===== src/rtl/hc595_serial_driver.sv =====
// hc595_serial_driver: shifts a byte (raw or 7-seg decoded) MSB-first into
// an SN74HC595 and latches it, with SRCLK/RCLK derived from the system clock.
module hc595_serial_driver #(
  parameter int DIV   = 2,
  parameter int WIDTH = 8
) (
  input  logic             CLK,
  input  logic             RSTbar,
  input  logic [WIDTH-1:0] DIN,
  input  logic             HEX_MODE,
  input  logic             LOAD,
  input  logic             CLEAR,
  input  logic             EN,
  output logic             SER,
  output logic             SRCLK,
  output logic             RCLK,
  output logic             SRCLRbar,
  output logic             OEbar,
  output logic             BUSY,
  output logic             DONE
);

  localparam int CW = (DIV > 1) ? $clog2(DIV) : 1;
  localparam int IW = (WIDTH > 1) ? $clog2(WIDTH) : 1;
  localparam logic [CW-1:0] CLAST = CW'(DIV - 1);
  localparam logic [IW-1:0] ILAST = IW'(WIDTH - 1);

  typedef enum logic [2:0] {
    IDLE, SHIFT_LO, SHIFT_HI, LATCH, CLR, FIN
  } state_t;

  state_t           r_state;
  logic [WIDTH-1:0] r_sreg;
  logic [IW-1:0]    r_idx;
  logic [CW-1:0]    r_cnt;
  logic             r_ser;
  logic             r_srclk;
  logic             r_rclk;
  logic             r_srclrb;
  logic             r_oeb;
  logic             r_busy;
  logic             r_done;

  logic [7:0]       w_seg;
  logic [WIDTH-1:0] w_pat;
  logic             w_last;

  always_comb begin
    w_seg = 8'h00;
    unique case (DIN[3:0])
      4'h0: w_seg = 8'hFC;
      4'h1: w_seg = 8'h60;
      4'h2: w_seg = 8'hDA;
      4'h3: w_seg = 8'hF2;
      4'h4: w_seg = 8'h66;
      4'h5: w_seg = 8'hB6;
      4'h6: w_seg = 8'hBE;
      4'h7: w_seg = 8'hE0;
      4'h8: w_seg = 8'hFE;
      4'h9: w_seg = 8'hE6;
      4'hA: w_seg = 8'hEE;
      4'hB: w_seg = 8'h3E;
      4'hC: w_seg = 8'h9C;
      4'hD: w_seg = 8'h7A;
      4'hE: w_seg = 8'h9E;
      4'hF: w_seg = 8'h8E;
    endcase
  end

  assign w_pat  = HEX_MODE ? WIDTH'(w_seg) : DIN;
  assign w_last = (r_cnt == CLAST);

  always_ff @(posedge CLK or negedge RSTbar) begin
    if (!RSTbar) begin
      r_state  <= IDLE;
      r_sreg   <= '0;
      r_idx    <= '0;
      r_cnt    <= '0;
      r_ser    <= 1'b0;
      r_srclk  <= 1'b0;
      r_rclk   <= 1'b0;
      r_srclrb <= 1'b0;
      r_oeb    <= 1'b1;
      r_busy   <= 1'b0;
      r_done   <= 1'b0;
    end else begin
      r_oeb  <= ~EN;
      r_done <= 1'b0;
      unique case (r_state)
        IDLE: begin
          r_cnt    <= '0;
          r_srclrb <= ~CLEAR;
          if (CLEAR) begin
            r_state <= CLR;
            r_busy  <= 1'b1;
          end else if (LOAD) begin
            r_sreg  <= w_pat;
            r_idx   <= ILAST;
            r_ser   <= w_pat[WIDTH-1];
            r_state <= SHIFT_LO;
            r_busy  <= 1'b1;
          end
        end
        SHIFT_LO: begin
          r_cnt <= w_last ? '0 : r_cnt + 1'b1;
          if (w_last) begin
            r_srclk <= 1'b1;
            r_state <= SHIFT_HI;
          end
        end
        SHIFT_HI: begin
          r_cnt <= w_last ? '0 : r_cnt + 1'b1;
          if (w_last) begin
            r_srclk <= 1'b0;
            if (r_idx == '0) begin
              r_ser   <= 1'b0;
              r_rclk  <= 1'b1;
              r_state <= LATCH;
            end else begin
              r_idx   <= r_idx - 1'b1;
              r_ser   <= r_sreg[r_idx - 1'b1];
              r_state <= SHIFT_LO;
            end
          end
        end
        LATCH: begin
          r_cnt <= w_last ? '0 : r_cnt + 1'b1;
          if (w_last) begin
            r_rclk  <= 1'b0;
            r_done  <= 1'b1;
            r_busy  <= 1'b0;
            r_state <= FIN;
          end
        end
        CLR: begin
          r_cnt <= w_last ? '0 : r_cnt + 1'b1;
          // release the clear before latching so RCLK copies the blanked register
          if (w_last) begin
            r_srclrb <= 1'b1;
            r_rclk   <= 1'b1;
            r_state  <= LATCH;
          end
        end
        FIN: begin
          r_state <= IDLE;
        end
        default: r_state <= IDLE;
      endcase
    end
  end

  assign SER      = r_ser;
  assign SRCLK    = r_srclk;
  assign RCLK     = r_rclk;
  assign SRCLRbar = r_srclrb;
  assign OEbar    = r_oeb;
  assign BUSY     = r_busy;
  assign DONE     = r_done;

endmodule


===== config.mk =====
export PLATFORM = ihp-sg13g2
export DESIGN_NAME = hc595_serial_driver
export DESIGN_NICKNAME = d
export VERILOG_FILES = /design/src/rtl/hc595_serial_driver.sv
export SDC_FILE = /design/constraint.sdc
export NUM_CORES = 1
export LEC_CHECK = 0
export BUFFER_PORTS_ARGS = -buffer_cell sg13g2_buf_2
export CAP_MARGIN = 20
export CELL_PAD_IN_SITES_DETAIL_PLACEMENT = 2
export CELL_PAD_IN_SITES_GLOBAL_PLACEMENT = 2
export CORE_MARGIN = 25
export CORE_UTILIZATION = 33
export CTS_CLUSTER_DIAMETER = 100
export DETAILED_ROUTE_END_ITERATION = 7
export PLACE_DENSITY = 0.78
export SLEW_MARGIN = 20
export SYNTH_ARGS = -nofsm -noshare
export SYNTH_HDL_FRONTEND = slang
export SYNTH_SLANG_ARGS = --single-unit

===== constraint.sdc =====
create_clock -name CLK -period 1 [get_ports CLK]
set_input_delay 0.05 -clock CLK [delete_from_list [all_inputs] [get_ports CLK]]
set_output_delay 0.05 -clock CLK [all_outputs]
set_load 0.01 [all_outputs]

### Word-level counts from Yosys, hierarchy flattened

Memory sizes are Yosys's and may differ from the RTL's.
Index checks and enable logic that the tools add are counted.

* register bits after elaboration: 22
* memory bits (read-only): 112
* memories kept: 1

Memory list
* (name not given): words 16, width 7, rd ports 1, clocked after memory_dff 0, wr ports 0, RTL line 50 `unique case (DIN[3:0])`

* $add $sub $neg: 2
* $lt $le $gt $ge: 1
* eq/ne operators: 13
* muxes and demuxes: 35
* bitwise logic cells: 2
* reduce and logical (&&, ||, !) cells: 17

Operators by type and width (number)
* $mux W3: 10
* $ne A2 B2 Y1 const B: 8
* $pmux W3 S5: 1
* $reduce_and A5 Y1: 3
* $mux W1: 14
* $pmux W1 S2: 5
* $reduce_bool A2 Y1: 5
* $reduce_and A3 Y1: 3
* $mux W8: 1
* $eq A3 B2 Y1 const B: 2
* $logic_not A3 Y1: 2
* $pmux W3 S2: 1
* $lt A3 B4 Y1 const B: 1
* $reduce_and A4 Y1: 1
* $reduce_or A4 Y1: 1
* $bmux W1 S3: 1
* $eq A3 B1 Y1 const B: 1
* $eq A3 B3 Y1 const B: 1
* $ne A3 B3 Y1 const B: 1
* $pmux W1 S3: 1
* $reduce_bool A3 Y1: 1
* $sub A3 B1 Y3 const B: 1
* $mux W2: 1
* $not A1 Y1: 2
* 2 further kinds: 2

### Longest topological paths before layout

Gate-level depths: netlist of the first run.

* depth in word-level cells: 6
* gate-level depth with buffers: 6

### Worst setup path before layout of the first run

OpenSTA, ideal clock, no wires.

* path kind: reg2reg
* start point: register r_state[0]
* end point: register r_sreg[4]
* arrival: 810 ps
* required time: 882 ps
* setup slack: 72 ps
* cell stages (with the launch flop): 6
* path buffers: 2
* clock period less this slack: 928 ps
* cells stage by stage: dfrbpq_1 buf_16 nor3_2 nand3_1 buf_4 mux2_1

* cells in the longest elaborated chain, start to end: 2

Ends and longest elaborated chain
* from (decl): RTL line 32 `state_t r_state;`
* from (signal assigned): RTL line 75 `r_state <= IDLE;`
* from (signal assigned): RTL line 94 `r_state <= CLR;`
* from (signal assigned): RTL line 100 `r_state <= SHIFT_LO;`
* $logic_not A3 Y1: RTL line 89 `unique case (r_state)`
* $reduce_and A3 Y1 (no source line)
* to (signal assigned): RTL line 97 `r_sreg <= w_pat;`
* to (decl): RTL line 33 `logic [WIDTH-1:0] r_sreg;`

Every way passes these cells.
A chain may end at the register's enable or synchronous reset.

### Final worst setup path of the first run

* start point: register r_idx[1]
* end point: register r_ser (netlist: SER)

* cells in the longest elaborated chain, start to end: 6
* elaborated cells between the ends (all ways): 7
* those cells by class: 1 x add/sub; 5 x mux; 1 x reduce/logical

Ends and longest elaborated chain
* from (decl): RTL line 34 `logic [IW-1:0] r_idx;`
* from (signal assigned): RTL line 120 `r_idx <= r_idx - 1'b1;`
* $sub A3 B1 Y3: RTL line 121 `r_ser <= r_sreg[r_idx - 1'b1];`
* $bmux W1 S3: RTL line 121
* $mux W1 (implied by the code): RTL line 121
* $mux W1 *: RTL line 115 `if (r_idx == '0) begin`
* $mux W1 *: RTL line 113 `if (w_last) begin`
* $pmux W1 S2 *: RTL line 89
* to (signal assigned): RTL line 99 `r_ser <= w_pat[WIDTH-1];`
* to (signal assigned): RTL line 121
* to (decl): RTL line 36 `logic r_ser;`

Mark *: on every way between the ends. The rest lies on a longest branch, timed or not. The select of a mux whose other input is x is not followed.

==> results by group, run 1 <==
Die
  • Die area: approximately 0.018 sq mm
  • Boundary pin count: 21
  • Die Ht: between 100 and 150 um
  • Row cnt: 21
  • Initial Util: 0.354
  • Tap Count: 0
  • Core region area: about 0.0067 sq mm
  • DIE WIDTH: around 130 um

Critical path
  • Crit-path max FO: 2
  • R2R depth: 5
  • Worst R2R Start: r_idx[1]
  • Reg2Reg Capture Point: SER
  • WP data arrival: ~1100 ps
  • CP required: about 1100 ps
  • Startpoint types: flop
  • Register-to-register setup slack: approximately 5.2 ps
  • Crit path kind: flop to flop
  • Crit end category: flop

Timing
  • Worst Max-Slew Pin Slew: 251 ps
  • Tmin final: roughly 990 ps
  • WHS: 19.6 ps
  • RSZ-0062 raised after global routing: yes
  • Final Skew: between 1.5 and 2 ps
  • Max transition margin: 0.900
  • Max Clock Freq: 1.01 GHz
  • Max-fanout violation count: 0
  • Slew Limit Fails: 0
  • Final setup vio count: 0
  • Final hold vios: 0
  • Final period util: 0.995

Global routing
  • Largest net degree at the start of global routing: 9
  • First-pass GRT wire length: a little under 9 mm
  • Antenna violations before repair: 0
  • GRT Util Overall: 0.0448
  • Vias in the first global route: ~1,300
  • Grt ovf: 0

Final layout
  • Fillers: 470
  • Nets: ~210
  • Multi-input gate area: ~0.0011 sq mm
  • Storage cell area: 0.00104 sq mm
  • Share of cells above drive strength 1: 0.210
  • ANT cells: 0
  • Layout overhead on the synthesized area: 14.7%

Detailed routing
  • DR WL Metal4: roughly 86 um
  • Top sig layer: Metal4
  • Drt wl/cell: between 20 and 30 um
  • Vias/cell: around 6.3
  • TritonRoute pass-1 iters: 4
  • Routed WL: 5.50 mm
  • DR WL Metal3: around 2.0 mm
  • Detail Route Antenna Nets: 0
  • Starting DRT DRC Count: 91
  • DRC violations left: 0
  • Wire length on Metal2: between 3 and 4 mm
  • Vias: between 1,000 and 1,500

Job
  • MaxCap Viol Count: 0

Pwr
  • Total design power: roughly 3.3 mW
  • Worst vdd ir: ~10 mV
  • Leak pwr: roughly 250 nW
  • Internal cell power: 2.32 mW
  • Switching Share: 0.293
  • Pwr dens: 1210 mW/mm^2
  • Psw: about 960 uW
  • Combinational share of power: 0.327
  • Flop pwr share: 0.550
  • Clock share of power: 0.123

Clock network
  • CTS clk-pin slew, worst paths: ~40 ps
  • CTS max path bufs: 2
  • Clock Sinks: 21
  • CTS tree: built
  • Htree depth: 2
  • Root Driver: buf_4
  • Cts bufs inserted: 5
  • Worst-skew pair later-pin latency: 200 ps

Yosys
  • Syn Nets: about 170
  • Post-Syn Area: roughly 0.0024 sq mm
  • #FFs+latches synth: 21
  • Post-synthesis sequential area ratio: 0.436
  • Synth Warn #: 1
  • Avg Cell Area, Syn: about 15 sq um
  • Area leader, netlist: dfrbpq_1
  • Post-Syn Instances: about 160
  • Top cells by area, synth: dfrbpq_1 (44%), o21ai_1 (9.6%), a21oi_1 (5.8%)
  • Share of the synthesized area in the top cell type: 0.436
  • Yosys cell types: 26

Worst hold path
  • Hold EP: SRCLRbar
  • Hold path depth: 2
  • Tightest Hold Check Type: input port to flop
  • Hold_sp: CLEAR

Place
  • Hpwl dp: between 4 and 5 mm
  • GPL Wtd Cong: between 0.4 and 0.5
  • Port Buf Inserts: 20

Run status
  • Status: finished, final reports clean
power by group through the flow:
stage	registers, mW	clock network [mW]	logic, mW
after floorplan	1.72	0	0.777
after global placement	1.77	0	0.944
after detailed placement	1.80	0	1.01
after CTS	1.79	0.412	1.02
after global routing	1.84	0.444	1.21
final	1.80	0.401	1.07
area by class of cell:
type                       instances  share of cell area
clock buffer                       5              0.0268
clock inverter                     3             0.00603
inverter                          14              0.0282
multi-input combinational        112               0.419
sequential                        21               0.383
timing repair buffer              40               0.137
metrics by stage:
stage | instances | util | setup slack (ps) | setup TNS [ps] | instance area [sq um]
floorplan | 158 | - | 72.2 | 0 | 2360
global placement | 185 | 0.383 | 83.4 | 0 | 2550
detailed placement | 185 | 0.383 | 13.3 | 0 | 2550
CTS | 194 | 0.399 | 13.5 | 0 | 2660
global route | 195 | 0.406 | -32.0 | -49.4 | 2710
finish | 195 | 0.406 | 5.22 | 0 | 2710
metal layers:
metal | global-route usage | vias up
Metal1 | - | 639
Metal2 | 0.128 | 565
Metal3 | 0.0596 | 20
Metal4 | 0 | 0
Metal5 | 0 | -
synth_stat cells (all sizes together):
library cell,n
and4,1
o21ai,25
mux2,6
nand3b,2
and2,4
nand4,1
nand2,11
a221oi,3
a21oi,15
a21o,6
nor4,2
inv,14
dfrbpq,21
nand3,4
and3,2
nor3,4
nor2,8
nand2b,10
nor2b,3
a22oi,5
buf,11
worst max-delay path by stage:
stage                     startpoint         to  slack (ps)  cells after the start
after global placement    r_state[0]        SER          80                      5
after global routing        r_idx[1]        SER         -30                      5
after floorplan           r_state[0]  r_sreg[4]          70                      5
after CTS                 r_state[1]  r_sreg[6]          10                      6
final                       r_idx[1]        SER           5                      5
after detailed placement  r_state[0]  r_sreg[6]          10                      6
cells by family after synthesis:
logic type | share of synthesized area
buf+inv | 0.0884
mux | 0.0461
flops | 0.436
simple gates | 0.202
compound gates | 0.227
registers in the layout (all words and copies together), names as in the netlist:
register,count
r_idx,3
SRCLRbar,1
r_sreg,7
RCLK,1
r_cnt,1
OEbar,1
BUSY,1
DONE,1
SRCLK,1
r_state,3
SER,1
layout by cell type (no fill, tap or decap), drive strengths merged:
cell type / synthesis / routed
buf: 11 / 44
o21ai: 25 / 25
dfrbpq: 21 / 21
inv: 14 / 17
a21oi: 15 / 15
nand2: 11 / 11
nand2b: 10 / 10
nor2: 8 / 8
a21o: 6 / 6
mux2: 6 / 6
a22oi: 5 / 5
nand3: 4 / 4
and2: 4 / 4
nor3: 4 / 4
a221oi: 3 / 3
nor2b: 3 / 3
and3: 2 / 2
nor4: 2 / 2
nand3b: 2 / 2
nand4: 1 / 1
and4: 1 / 1
dlygate4sd3: 0 / 1
critical path, cell delays in order, from the launching register on:
cell and delay, ps:
dfrbpq_2 210, mux2_1 170, a221oi_1 190, nor4_1 90, mux2_1 120, a21o_1 110
what timing repair did:
| action | CTS | global route |
|---|---|---|
| setup buffers | 0 | 1 |
| setup endpoints to repair | 1 | 6 |
| endpoints found under the hold margin | 1 | 0 |
| pin swaps | 0 | 4 |
| hold buffers | 1 | 0 |
| resized for setup | 1 | 9 |
No activity file was read; power rests on OpenSTA's default activity.
==> run 2: changes to the inputs <==
--- a/config.mk
+++ b/config.mk
@@ -9,6 +9,7 @@
 export CAP_MARGIN = 20
 export CELL_PAD_IN_SITES_DETAIL_PLACEMENT = 2
 export CELL_PAD_IN_SITES_GLOBAL_PLACEMENT = 2
+export CORE_ASPECT_RATIO = 0.75
 export CORE_MARGIN = 25
 export CORE_UTILIZATION = 33
 export CTS_CLUSTER_DIAMETER = 100
==> run 2 against run 1 <==
Compared with the run above: clock skew increased by 3.8 ps; non-clock buffer count up 7; critical endpoint unchanged; clock power about the same; combinational power up 4%; largest power group unchanged; highest routed layer is now Metal5; final area up 1.7%; power grew 1.4%; fmax increased by 0.45%.
==> results by group, run 2 (same netlist as run 1, synthesis figures left out) <==
Pwr
  • Total design power: 3.32 mW (+1.4%)
  • Psw: 1.01 mW (+5.3%)
  • Worst vdd ir: 7.62 mV (-23%)
  • Pwr dens: 1210 mW/mm^2 (-0.29%)
  • Flop pwr share: 0.545 (-0.005)
  • Switching Share: 0.304 (+0.0113)
  • Combinational share of power: 0.334 (+0.007)
  • Internal cell power: 2.31 mW (-0.23%)
  • Leak pwr: 248 nW (-2.0%)
  • Clock share of power: 0.120 (-0.003)

Detailed routing
  • Detail Route Antenna Nets: 0 (unchanged)
  • Top sig layer: Metal5
  • TritonRoute pass-1 iters: 4 (unchanged)
  • DR WL Metal3: 2.57 mm (+26%)
  • Routed WL: 6.07 mm (+10%)
  • DR WL Metal4: 118 um (+37%)
  • Starting DRT DRC Count: 68 (-25%)
  • Wire length on Metal2: 3.34 mm (-1.1%)
  • DRC violations left: 0 (unchanged)
  • Vias/cell: 6.50 (+3.6%)
  • Drt wl/cell: 30.0 um (+6.5%)
  • Vias: 1,313 (+7.3%)

Final layout
  • Most frequent cells in the layout: buf_2 (26), o21ai_1 (25), buf_1 (19)
  • Max reg flops: 7 (unchanged)
  • Layout overhead on the synthesized area: 16.6%
  • Final Cell Area: 0.00275 sq mm (+1.7%)
  • Final core occ: 0.417 (+0.0112)
  • Top flop regs: r_sreg (7), r_idx (3), r_state (3)
  • Fillers: 456 (-3.0%)
  • Reg with most FFs: r_sreg
  • ANT cells: 0 (unchanged)
  • Nets: 215 (+3.4%)
  • Share of cells above drive strength 1: 0.218 (+0.00757)
  • Leading cell type in the layout, fill and taps excluded: buf_2
  • Non-Filler Instances: 202 (+3.6%)

Timing
  • Max transition margin: 0.897 (-0.00300)
  • Final setup vio count: 0 (unchanged)
  • Setup TNS: 0 ps (unchanged)
  • Final worst slack: 9.70 ps (+4.47 ps)
  • RSZ-0062 raised after global routing: yes
  • Final hold vios: 0 (unchanged)
  • Max-fanout violation count: 0 (unchanged)
  • Final Skew: 5.59 ps (+3.82 ps)
  • Slew Limit Fails: 0 (unchanged)
  • Worst Max-Slew Pin Slew: 259 ps (+7.53 ps)
  • Tmin final: 990 ps (-4.47 ps)
  • Final period util: 0.990 (-0.00447)
  • Max Clock Freq: 1.01 GHz (+0.45%)
  • WHS: 18.4 ps (-1.24 ps)

Place
  • GPL Wtd Cong: 0.502 (+2.0%)
  • Dpl cells: 187 (+1.1%)
  • Setup slack after placement: -23.2 ps (-36.5 ps)
  • Port Buf Inserts: 20 (unchanged)
  • Hpwl dp: 4.60 mm (+2.8%)
  • Dpl cell area: 0.00257 sq mm (+0.43%)

Die
  • Core region area: 0.00660 sq mm (-1.1%)
  • Boundary pin count: 21 (unchanged)
  • Initial Util: 0.358 (+0.00380)
  • Row cnt: 18 (-14%)
  • Tap Count: 0 (unchanged)
  • Die area: 0.0182 sq mm (+0.49%)
  • DIE WIDTH: 148 um (+9.7%)
  • Die Ht: 123 um (-8.4%)

Global routing
  • GRT Util Overall: 0.0467 (+0.00192)
  • Antenna violations before repair: 0 (unchanged)
  • Largest net degree at the start of global routing: 9 (unchanged)
  • First-pass GRT wire length: 9.53 mm (+7.3%)
  • Grt ovf: 0 (unchanged)
  • Vias in the first global route: 1,431 (+10%)

Critical path
  • Startpoint types: flop
  • Crit path kind: flop to flop
  • WP data arrival: 1080 ps (about the same)
  • Crit end category: flop
  • CP required: 1090 ps (about the same)
  • Crit-path max FO: 6 (+4)

Clock network
  • CTS clk-pin slew, worst paths: 50 ps (about the same)
  • Cts bufs inserted: 5 (unchanged)
  • Htree depth: 2 (unchanged)
  • Clock Sinks: 21 (unchanged)
  • Worst-skew pair later-pin latency: 200 ps (about the same)
  • Root Driver: buf_4
  • CTS max path bufs: 2 (unchanged)
  • CTS tree: built

Worst hold path
  • Tightest Hold Check Type: input port to flop

Job
  • MaxCap Viol Count: 0 (unchanged)

Run status
  • Status: finished, final reports clean
[run 2: worst paths after layout]
path / slack (ps) / to / cells after the start / start
setup reg to reg: 10 / SER / 5 / r_idx[1]
min in group asynchronous: 90 / r_state[0] / 1 / RSTbar
setup / recovery: 10 / SER / 5 / r_idx[1]
hold reg to reg: 300 / SRCLRbar / 2 / SRCLRbar
max in group asynchronous: 580 / SRCLK / 2 / RSTbar
hold / removal: 20 / SRCLRbar / 2 / CLEAR
[run 2: critical path, cell delays in order (launching register included)]
cell      delay [ps]
dfrbpq_2         230
mux2_1           180
a221oi_1         180
nor4_1            80
mux2_1           120
a21o_1           100
[run 2: power by group through the flow]
stage	logic [mW]	clock network, mW	registers (mW)
floorplan	0.777	0	1.72
global placement	0.930	0	1.78
detailed placement	1.01	0	1.81
CTS	1.03	0.407	1.80
global route	1.24	0.439	1.85
finish	1.11	0.400	1.81
[run 2: layout make-up]
cell class              count  area, sq um  share of cell area
clock buffers               5         72.6              0.0264
repair buffers             47          405               0.147
flip-flops and latches     21         1040               0.378
multi-input cells         112         1140               0.415
clock inverters             3         16.3             0.00593
inverters                  14         76.2              0.0277
[run 2: layer usage]
| layer | GRT usage | vias to the layer above |
|---|---|---|
| Metal5 | 0 | - |
| Metal4 | 0 | 4 |
| Metal3 | 0.0709 | 29 |
| Metal2 | 0.121 | 631 |
| Metal1 | - | 649 |
[run 2: what timing repair did]
action                                  CTS  global route
resized for setup                         2            11
setup buffers                             0             6
pin swaps                                 0             4
endpoints found under the hold margin     1             0
hold buffers                              1             0
endpoints found under the setup margin    1            10
==> run 3: changes to the inputs <==
--- a/config.mk
+++ b/config.mk
@@ -5,15 +5,15 @@
 export SDC_FILE = /design/constraint.sdc
 export NUM_CORES = 1
 export LEC_CHECK = 0
-export BUFFER_PORTS_ARGS = -buffer_cell sg13g2_buf_2
 export CAP_MARGIN = 20
 export CELL_PAD_IN_SITES_DETAIL_PLACEMENT = 2
 export CELL_PAD_IN_SITES_GLOBAL_PLACEMENT = 2
 export CORE_ASPECT_RATIO = 0.75
 export CORE_MARGIN = 25
-export CORE_UTILIZATION = 33
+export CORE_UTILIZATION = 36
 export CTS_CLUSTER_DIAMETER = 100
 export DETAILED_ROUTE_END_ITERATION = 7
+export DONT_BUFFER_PORTS = 1
 export PLACE_DENSITY = 0.78
 export SLEW_MARGIN = 20
 export SYNTH_ARGS = -nofsm -noshare
==> run 3 against run 2 <==
Compared with the run above: critical path depth is the same; clock power shrank 1%; sequential cell count is the same; utilization shrank 0.36 points; first-iteration DRC count grew 31%; clock skew grew 1.8 ps; hold slack lost 7.3 ps; cell count shrank 9.9%; non-clock buffer count shrank 20; setup slack gained 26 ps; global-route usage shrank 0.32 points; routed wire length shrank 8.3%; largest power group unchanged.
==> results by group, run 3 (same netlist as run 1, synthesis figures left out) <==
Timing
  • Max-fanout violation count: 0 (unchanged)
  • Final Skew: 7.38 ps (+1.79 ps)
  • Tmin final: 964 ps (-26.3 ps)
  • Max transition margin: 0.900 (+0.00297)
  • Slew Limit Fails: 0 (unchanged)
  • Final worst slack: 36.0 ps (+26.3 ps)
  • Final hold vios: 0 (unchanged)
  • Final setup vio count: 0 (unchanged)
  • Max Clock Freq: 1.04 GHz (+2.7%)
  • Final period util: 0.964 (-0.0263)
  • Worst Max-Slew Pin Slew: 251 ps (-7.44 ps)

Pwr
  • Combinational share of power: 0.301 (-0.033)
  • Internal cell power: 2.25 mW (-2.7%)
  • Flop pwr share: 0.574 (+0.029)
  • Psw: 924 uW (-8.5%)
  • Worst vdd ir: 6.80 mV (-11%)
  • Total design power: 3.17 mW (-4.5%)
  • Pwr dens: 1220 mW/mm^2 (+0.85%)
  • Leak pwr: 236 nW (-5.2%)
  • Clock share of power: 0.125 (+0.005)
  • Switching Share: 0.291 (-0.0129)

Die
  • Core region area: 0.00630 sq mm (-4.5%)
  • Tap Count: 0 (unchanged)
  • DIE WIDTH: 144 um (-2.8%)
  • Die area: 0.0172 sq mm (-5.3%)
  • Die Ht: 120 um (-2.5%)
  • Boundary pin count: 21 (unchanged)
  • Initial Util: 0.374 (+0.0167)
  • Row cnt: 18 (unchanged)

Job
  • MaxCap Viol Count: 0 (unchanged)

Place
  • Dpl cell area: 0.00235 sq mm (-8.3%)
  • Port Buf Inserts: 0 (-100%)
  • Setup slack after placement: 29.3 ps (+52.5 ps)
  • GPL Wtd Cong: 0.493 (-1.8%)
  • Dpl cells: 163 (-13%)
  • Hpwl dp: 3.97 mm (-14%)

Final layout
  • Max reg flops: 7 (unchanged)
  • Leading cell type in the layout, fill and taps excluded: o21ai_1
  • Most frequent cells in the layout: o21ai_1 (25), buf_1 (20), dfrbpq_1 (17), inv_1 (17), a21oi_1 (13)
  • Non-Filler Instances: 182 (-9.9%)
  • ANT cells: 0 (unchanged)
  • Reg with most FFs: r_sreg
  • Final Cell Area: 0.00261 sq mm (-5.3%)
  • Share of cells above drive strength 1: 0.110 (-0.108)
  • Final core occ: 0.414 (-0.00357)
  • Top flop regs: r_sreg (7), r_idx (3), r_state (3)
  • Layout overhead on the synthesized area: 10.5%
  • Nets: 195 (-9.3%)

Clock network
  • CTS max path bufs: 2 (unchanged)
  • Root Driver: buf_4
  • Cts bufs inserted: 5 (unchanged)
  • CTS tree: built
  • Worst-skew pair later-pin latency: 190 ps (about the same)
  • CTS clk-pin slew, worst paths: 50 ps (about the same)
  • Htree depth: 2 (unchanged)
  • Clock Sinks: 21 (unchanged)

Critical path
  • Top delay family on crit path: buffers and inverters
  • Register-to-register setup slack: 40 ps (+30 ps)
  • CP cell instances: buf_1 > buf_1 > nand2b_1 > o21ai_1 > a21oi_1
  • Crit path buffers/inverters: 2 (+2)
  • CP required: 1070 ps (-20 ps)
  • Crit path kind: flop to flop
  • Crit end category: flop
  • CP max stage cell: dfrbpq_1
  • Crit-path max FO: 7 (+1)
  • WP data arrival: 1030 ps (-50 ps)
  • Critical path's most frequent cell: buf_1
  • Startpoint types: flop
  • Biggest cell delay along the critical path: 230 ps (about the same)

Detailed routing
  • DR WL Metal3: 2.60 mm (+1.2%)
  • Detail Route Antenna Nets: 0 (unchanged)
  • Drt wl/cell: 30.6 um (+1.8%)
  • Vias: 1,182 (-10%)
  • TritonRoute pass-1 iters: 4 (unchanged)
  • DRC violations left: 0 (unchanged)
  • Starting DRT DRC Count: 89 (+31%)
  • Routed WL: 5.56 mm (-8.3%)
  • Vias/cell: 6.49 (about the same)
  • Top sig layer: Metal4
  • DR WL Metal4: 57 um (-52%)
  • Wire length on Metal2: 2.90 mm (-13%)

Global routing
  • Grt ovf: 0 (unchanged)
  • First-pass GRT wire length: 8.44 mm (-11%)
  • GRT Util Overall: 0.0435 (-0.00320)
  • Vias in the first global route: 1,300 (-9.2%)
  • Largest net degree at the start of global routing: 22 (+13)
  • Antenna violations before repair: 0 (unchanged)

Run status
  • Status: finished, final reports clean

Worst hold path
  • Tightest Hold Check Type: input port to flop
-- run 3: worst reg2reg max path: stages (launching register included) --
cell	delay (ps)
dfrbpq_1	230
buf_1	140
buf_1	200
nand2b_1	130
o21ai_1	70
a21oi_1	80
-- run 3: metrics by stage --
step	setup TNS (ps)	hold WS, ps
global placement	0	82.7
finish	0	11.0
floorplan	0	82.2
CTS	0	18.7
global route	-39.2	6.09
detailed placement	0	82.7
-- run 3: layer usage --
layer   track usage  vias up
Metal5            0        -
Metal2        0.102      567
Metal4            0        0
Metal3       0.0749        6
Metal1            -      609
-- run 3: final timing paths --
path / startpoint / to / cells past startpoint
setup / recovery: r_state[2] / RCLK / 5
hold reg to reg: r_sreg[0] / r_sreg[0] / 2
min in group asynchronous: RSTbar / r_sreg[3] / 1
setup reg to reg: r_state[2] / RCLK / 5
max in group asynchronous: RSTbar / r_state[2] / 3
hold / removal: DIN[6] / r_sreg[6] / 2
-- run 3: area by class of cell --
cell class | count | area [sq um]
fillers | 446 | 3700
clock inverters | 3 | 16.3
repair buffers | 27 | 250
inverters | 14 | 76.2
multi-input cells | 112 | 1160
clock buffers | 5 | 72.6
flip-flops and latches | 21 | 1040
-- run 3: repair_timing --
item	in CTS	in global routing
hold buffers	5	0
resized for setup	0	11
setup endpoints to repair	0	17
endpoints found under the hold margin	25	0
setup buffers	0	3
-- run 3: power by group through the flow --
stage | logic, mW | registers, mW | clock network (mW)
after CTS | 0.916 | 1.82 | 0.404
after global placement | 0.827 | 1.81 | 0
after detailed placement | 0.881 | 1.83 | 0
after floorplan | 0.777 | 1.72 | 0
final | 0.954 | 1.82 | 0.396
after global routing | 1.06 | 1.86 | 0.432
